==> src/rtl/shift_scan_pkg.sv <==
// Shared types for the shift_scan_gen one-hot scanner: scan modes and FSM states.
package shift_scan_pkg;

  typedef enum logic [1:0] {
    MODE_BOUNCE = 2'b00,
    MODE_ROT_R  = 2'b01,
    MODE_ROT_L  = 2'b10,
    MODE_SINGLE = 2'b11
  } scan_mode_t;

  typedef enum logic {
    ST_IDLE = 1'b0,
    ST_RUN  = 1'b1
  } scan_state_t;

endpackage

==> src/rtl/scan_dwell_timer.sv <==
// Dwell counter for shift_scan_gen: strobes o_step on the enabled cycle where the count
// reaches i_dwell, so each position is held for i_dwell+1 enabled cycles.
module scan_dwell_timer #(
  parameter int DW = 8
) (
  input  logic          CLK,
  input  logic          RSTna,
  input  logic          i_clr,
  input  logic          i_ena,
  input  logic [DW-1:0] i_dwell,
  output logic          o_step
);

  logic [DW-1:0] r_cnt;

  assign o_step = i_ena && (r_cnt == i_dwell);

  always_ff @(posedge CLK or negedge RSTna) begin
    if (!RSTna) begin
      r_cnt <= '0;
    end else if (i_clr) begin
      r_cnt <= '0;
    end else if (i_ena) begin
      r_cnt <= o_step ? '0 : r_cnt + 1'b1;
    end
  end

endmodule

==> src/rtl/shift_scan_gen.sv <==
// Parametrised one-hot scanner (bounce / rotate-right / rotate-left / single-shot) with dwell.
// Optional macro SCAN_TRAIL_EN: Q also lights the previous position (two-hot trail).
module shift_scan_gen
  import shift_scan_pkg::*;
#(
  parameter int N  = 8,
  parameter int DW = 8,
  localparam int W = $clog2(N)
) (
  input  logic          CLK,
  input  logic          RSTna,
  input  logic          ENA,
  input  logic          START,
  input  logic [1:0]    MODE,
  input  logic [W-1:0]  LO,
  input  logic [W-1:0]  HI,
  input  logic [DW-1:0] DWELL,
  output logic [N-1:0]  Q,
  output logic [W-1:0]  POS,
  output logic          DIR,
  output logic          TC_LO,
  output logic          TC_HI,
  output logic          BUSY,
  output logic          DONE,
  output logic          ERR,
  output scan_state_t   o_dbg_state
);

  localparam logic [W-1:0] LP_LAST = W'(N - 1);
  localparam logic [W:0]   LP_MAX  = (W + 1)'(N - 1);

  scan_state_t   r_state, r_state_nxt;
  scan_mode_t    r_mode;
  logic [W-1:0]  r_pos, r_lo, r_hi;
  logic [DW-1:0] r_dwell;
  logic          r_dir, r_tc_lo, r_tc_hi, r_done, r_err;

  logic          w_start_ok, w_tmr_ena, w_step;
  logic [W-1:0]  w_start_pos, w_pos_nxt;
  logic          w_dir_nxt, w_tc_lo, w_tc_hi, w_done;

  // START is a one-cycle request with no back-pressure: it is either accepted
  // (config latched, scan restarted) or rejected with a one-cycle ERR pulse.
  assign w_start_ok  = START && (LO <= HI) && ({1'b0, HI} <= LP_MAX);
  assign w_start_pos = (scan_mode_t'(MODE) == MODE_ROT_L) ? LO : HI;
  // Any START, even a rejected one, freezes the dwell counter that cycle.
  assign w_tmr_ena   = (r_state == ST_RUN) && ENA && !START;

  scan_dwell_timer #(.DW(DW)) u_dwell (
    .CLK     (CLK),
    .RSTna   (RSTna),
    .i_clr   (w_start_ok),
    .i_ena   (w_tmr_ena),
    .i_dwell (r_dwell),
    .o_step  (w_step)
  );

  always_ff @(posedge CLK or negedge RSTna) begin
    if (!RSTna) r_state <= ST_IDLE;
    else        r_state <= r_state_nxt;
  end

  always_comb begin
    r_state_nxt = r_state;
    case (r_state)
      ST_IDLE: if (w_start_ok) r_state_nxt = ST_RUN;
      ST_RUN: begin
        if (w_start_ok)          r_state_nxt = ST_RUN;
        else if (w_step && w_done) r_state_nxt = ST_IDLE;
      end
      default: r_state_nxt = ST_IDLE;
    endcase
  end

  always_comb begin
    BUSY        = (r_state == ST_RUN);
    o_dbg_state = r_state;
    POS         = r_pos;
    DIR         = r_dir;
    TC_LO       = r_tc_lo;
    TC_HI       = r_tc_hi;
    DONE        = r_done;
    ERR         = r_err;
  end

  // Next position for one step; LO==HI degenerates to a hold that hits both ends.
  always_comb begin
    w_pos_nxt = r_pos;
    w_dir_nxt = r_dir;
    w_tc_lo   = 1'b0;
    w_tc_hi   = 1'b0;
    w_done    = 1'b0;
    if (r_lo == r_hi) begin
      w_tc_lo = 1'b1;
      w_tc_hi = 1'b1;
      w_done  = (r_mode == MODE_SINGLE);
    end else begin
      case (r_mode)
        MODE_BOUNCE: begin
          if (r_dir) begin
            if (r_pos == r_lo) begin
              w_pos_nxt = r_lo + 1'b1;
              w_dir_nxt = 1'b0;
              w_tc_lo   = 1'b1;
            end else begin
              w_pos_nxt = r_pos - 1'b1;
            end
          end else begin
            if (r_pos == r_hi) begin
              w_pos_nxt = r_hi - 1'b1;
              w_dir_nxt = 1'b1;
              w_tc_hi   = 1'b1;
            end else begin
              w_pos_nxt = r_pos + 1'b1;
            end
          end
        end
        MODE_ROT_R: begin
          if (r_pos == r_lo) begin
            w_pos_nxt = r_hi;
            w_tc_lo   = 1'b1;
          end else begin
            w_pos_nxt = r_pos - 1'b1;
          end
        end
        MODE_ROT_L: begin
          if (r_pos == r_hi) begin
            w_pos_nxt = r_lo;
            w_tc_hi   = 1'b1;
          end else begin
            w_pos_nxt = r_pos + 1'b1;
          end
        end
        default: begin
          w_pos_nxt = r_pos - 1'b1;
          if (w_pos_nxt == r_lo) begin
            w_tc_lo = 1'b1;
            w_done  = 1'b1;
          end
        end
      endcase
    end
  end

  always_ff @(posedge CLK or negedge RSTna) begin
    if (!RSTna) begin
      r_pos   <= LP_LAST;
      r_dir   <= 1'b1;
      r_lo    <= '0;
      r_hi    <= LP_LAST;
      r_mode  <= MODE_BOUNCE;
      r_dwell <= '0;
      r_tc_lo <= 1'b0;
      r_tc_hi <= 1'b0;
      r_done  <= 1'b0;
      r_err   <= 1'b0;
    end else begin
      r_tc_lo <= 1'b0;
      r_tc_hi <= 1'b0;
      r_done  <= 1'b0;
      r_err   <= START && !w_start_ok;
      if (w_start_ok) begin
        r_lo    <= LO;
        r_hi    <= HI;
        r_mode  <= scan_mode_t'(MODE);
        r_dwell <= DWELL;
        r_pos   <= w_start_pos;
        r_dir   <= (scan_mode_t'(MODE) != MODE_ROT_L);
      end else if (w_step) begin
        r_pos   <= w_pos_nxt;
        r_dir   <= w_dir_nxt;
        r_tc_lo <= w_tc_lo;
        r_tc_hi <= w_tc_hi;
        r_done  <= w_done;
      end
    end
  end

`ifdef SCAN_TRAIL_EN
  logic [W-1:0] r_prev;

  always_ff @(posedge CLK or negedge RSTna) begin
    if (!RSTna)          r_prev <= LP_LAST;
    else if (w_start_ok) r_prev <= w_start_pos;
    else if (w_step)     r_prev <= r_pos;
  end

  assign Q = (N'(1) << r_pos) | (N'(1) << r_prev);
`else
  assign Q = N'(1) << r_pos;
`endif

endmodule
==> config.mk <==
export PLATFORM = ihp-sg13g2
export DESIGN_NAME = shift_scan_gen
export DESIGN_NICKNAME = d
export VERILOG_FILES = /design/src/rtl/shift_scan_pkg.sv /design/src/rtl/scan_dwell_timer.sv /design/src/rtl/shift_scan_gen.sv
export SDC_FILE = /design/constraint.sdc
export NUM_CORES = 1
export LEC_CHECK = 0
export ABC_AREA = 1
export BUFFER_PORTS_ARGS = -buffer_cell sg13g2_buf_2
export CAP_MARGIN = 10
export CORE_MARGIN = 30
export CORE_UTILIZATION = 45
export CTS_CLUSTER_SIZE = 6
export DETAILED_ROUTE_END_ITERATION = 16
export MAX_ROUTING_LAYER = Metal4
export PLACE_DENSITY = 0.64
export SLEW_MARGIN = 0
export SYNTH_ARGS = -nofsm -noshare
export SYNTH_HDL_FRONTEND = slang
export SYNTH_SLANG_ARGS = --single-unit
==> constraint.sdc <==
create_clock -name CLK -period 2.3 [get_ports CLK]
set_input_delay 0.115 -clock CLK [delete_from_list [all_inputs] [get_ports CLK]]
set_output_delay 0.115 -clock CLK [all_outputs]
set_load 0.01 [all_outputs]
==> run_results.csv <==
group,metric,value,unit
floorplanning,die_h,154.1,µm
worst_setup_path,path_buf_inv,2,
clock_network,cts.reportedPaths.clkPinSlew,0.04,ns
logic_synthesis,syn-instance-count,302,
logic_synthesis,yosysUniqueCellTypes,30,
clock_network,ctsHoldBuffers,0,
worst_setup_path,timing.rr.start,"POS[0]",
route,drt_iter0_drc,89,
placement,gp_congestion,0.6590,
clock_network,cts_tree,"built",
floorplanning,tap_cells,0,
power,irDropWorstVdd,3341,µV
min_path,hp-class,"input pin to flip-flop",
sta,slew_viol_final,0,
logic_synthesis,synth-seq-area-share,0.4058,
worst_setup_path,cp.required,2.41,ns
grt,antenna_found_initial,0,
route,first_pass_iters,4,
sta,fin_crit,1.329,ns
worst_setup_path,end_kind,"flip-flop",
route,avgRoutedWirePerCell,23.03,µm
logic_synthesis,synth_top_area_share,0.4058,
logic_synthesis,synth-seq-cells,33,
floorplanning,die-area,0.02375,mm²
grt,grt_remaining_overflow,0,
min_path,hold_path_end,"r_hi[2]",
worst_setup_path,r2r-end,"POS[1]",
logic_synthesis,synthesis.nets,322,
sta,rsz0062_at_grt,"no",
power,switching_power,0.6459,mW
worst_setup_path,crit_type,"flip-flop to flip-flop",
worst_setup_path,critical-path-max-stage-delay,0.25,ns
sta,worst-slew-pin-transition,0.3092,ns
logic_synthesis,synth.avg_cell_area,13.19,µm²
sta,finalHoldViolations,0,
cells_and_area,area_delta_synth_final,12.39,%
cells_and_area,num_antenna_cells,0,
worst_setup_path,start_kind,"flip-flop",
power,power_density,443.6,mW/mm²
route,ant_nets,0,
floorplanning,ios,38,
power,seq_power_share,0.498,
route,wirelength_metal2,3660,µm
sta,drv_fanout,0,
logic_synthesis,netlist_area,0.003984,mm²
power,p_leak,263.7,nW
worst_setup_path,critPathArrivalTime,1.44,ns
sta,fin_tns_setup,0,ns
power,power.share.clock,0.153,
clock_network,clock-sinks,33,
sta,setup_slack,0.9707,ns
sta,setup_viol,0,
power,comb_power_share,0.350,
floorplanning,num_rows,24,
sta,slew_headroom,0.8767,
min_path,min_from,"HI[2]",
worst_setup_path,path_common_cell,"nand2_1",
worst_setup_path,crit_family,"simple AND/OR/NAND/NOR gates",
route,dr_wl_metal3,4574,µm
placement,dp_slack,0.9632,ns
worst_setup_path,critPathSlowestCell,"dfrbpq_1",
clock_network,cts_setup_buffers,0,
clock_network,htree_levels,3,
sta,fin_crit_sh,0.5779,
placement,io_buffers,37,
min_path,hold_path_depth,2,
grt,grt_pass1_vias,2161,
worst_setup_path,critPathMaxFanout,6,
floorplanning,core,0.008491,mm²
route,vias_per_cell,5.611,
logic_synthesis,ys_warn_count,1,
sta,fin_skew,0.005715,ns
clock_network,worstSkewPairLatency,0.22,ns
logic_synthesis,ys_top_cells_by_area,"dfrbpq_1, nand2_1, nor2_1, inv_1, a21oi_1",
route,metal4WireLength,53,µm
route,routed.top_layer,"Metal4",
status,outcome,"finished clean",
clock_network,cts_buffers,9,
sta,fmax,0.7523,GHz
floorplanning,die_w,154.1,µm
power,p_int,1.340,mW
clock_network,cts.path.max_buffers,2,
grt,grt_max_degree,9,
route,routed_wl,8289,µm
floorplanning,start_util,0.4692,
cells_and_area,layout-drive-gt1-share,0.1806,
clock_network,clock-root-buffer,"buf_4",
worst_setup_path,ff2ff_setup_slack,0.97,ns
cells_and_area,fin_nets,375,
placement,post-dp-hpwl,6753,µm
job,cap_violations,0,
worst_setup_path,rr_worst_depth,13,
grt,grt_pass1_wl,13020,µm
logic_synthesis,yosys.area.top_type,"dfrbpq_1",
route,num_vias,2020,
grt,grt.total_usage,0.06805,
route,drc,0,
clock_network,cts_resized,0,
worst_setup_path,crit_chain,"buf_1, nand2_1, inv_1, nor2_1, nand2_1, nand2_1, nand2_1, nand2_1, nor2_1, nand2_1, nand2_1, nand2_1, nand2_1",
power,swShare,0.3252,
==> registers in the layout (all words and copies together) (netlist names) <==
signal and cells:
BUSY 1, DIR 1, DONE 1, ERR 1, POS 3, TC_HI 1
TC_LO 1, r_dwell 8, r_hi 3, r_lo 3, r_mode 2, u_dwell.r_cnt 8
==> power by group through the flow <==
stage | logic, mW | registers [mW] | clock network (mW)
5_1_grt | 0.775 | 1.00 | 0.337
4_1_cts | 0.696 | 0.992 | 0.312
3_5_place_dp | 0.692 | 0.999 | 0
6_report | 0.694 | 0.989 | 0.303
2_1_floorplan | 0.535 | 0.956 | 0
3_3_place_gp | 0.684 | 1.00 | 0
==> placed cells by master (no fill, tap or decap), types with 9 or more instances in the layout <==
cell type	netlist	layout
buf_1	1	12
xnor2_1	12	12
dfrbpq_1	33	33
o21ai_1	15	15
inv_1	42	49
buf_4	4	9
a21oi_1	21	21
nand3_1	19	19
nor3_1	9	9
nor2_1	37	37
nand2_1	59	59
buf_2	1	37
==> worst max-delay path by stage <==
stage | from | to | slack (ns) | cells past startpoint
2_1_floorplan | BUSY | POS[2] | 1.25 | 8
3_3_place_gp | LO[2] | r_dwell[5] | 1.0 | 9
3_5_place_dp | LO[2] | r_dwell[5] | 0.96 | 9
4_1_cts | POS[0] | POS[1] | 0.98 | 13
5_1_grt | POS[2] | POS[2] | 0.84 | 12
6_report | POS[0] | POS[1] | 0.97 | 13
==> stage by stage <==
stage               utilization  total power, mW  std cells  cell area (µm²)  hold WS, ns
finish                   0.5274            1.987        360             4478      0.04692
global route             0.5274            2.115        360             4478      0.02596
CTS                      0.5274            1.999        360             4478      0.03777
detailed placement       0.5075            1.691        344             4309       0.2784
global placement         0.5075            1.686        344             4309       0.2819
floorplan                     -            1.491        302             3984       0.1873
==> routing by layer <==
layer,track usage,vias to the layer above
Metal1,-,1103
Metal2,0.1018,908
Metal3,0.09452,9
Metal4,0,0
Metal5,-,-
==> kinds of logic after synthesis <==
| logic type | Yosys count | share of synthesized area |
|---|---|---|
| AOI/OAI and AO/OA | 43 | 0.1033 |
| xor gates and xnor gates | 19 | 0.06922 |
| buffers and inverters | 55 | 0.09381 |
| DFF | 33 | 0.4058 |
| muxes | 4 | 0.01822 |
| and+or+nand+nor | 148 | 0.3097 |
==> final cells by class <==
cell class,instances,area [µm²]
fill,532,4013
multi-input combinational,214,1994
sequential,33,1617
timing repair buffer,49,422.8
inverter,48,275.8
clock buffer,9,130.6
clock inverter,7,38.10
==> worst reg2reg max path, delay by kind of cell, from the launching register on <==
kind                   cells  stage delay (ns)
flip-flops                 1             0.25
buffers and inverters      2             0.24
AND/OR/NAND/NOR           11             0.72
==> synth_stat cells <==
| master | instances |
|---|---|
| inv_2 | 5 |
| xnor2_1 | 12 |
| nor2_2 | 1 |
| buf_4 | 4 |
| a21oi_1 | 21 |
| nand4_1 | 2 |
| o21ai_1 | 15 |
| buf_8 | 1 |
| a22oi_1 | 4 |
| inv_1 | 42 |
| nor2b_2 | 1 |
| nand2_2 | 6 |
| nand3b_1 | 1 |
| buf_2 | 1 |
| nand3_1 | 19 |
| nor3_1 | 9 |
| nand2b_2 | 1 |
| nand2_1 | 59 |
| nor2_1 | 37 |
| mux2_1 | 4 |
| nand2b_1 | 1 |
| a21o_1 | 1 |
| nor3_2 | 4 |
| xor2_1 | 7 |
| nor4_1 | 4 |
| dfrbpq_1 | 33 |
| buf_1 | 1 |
| nor2b_1 | 3 |
| inv_4 | 1 |
| a221oi_1 | 2 |
(Power assumes the default switching activity.)
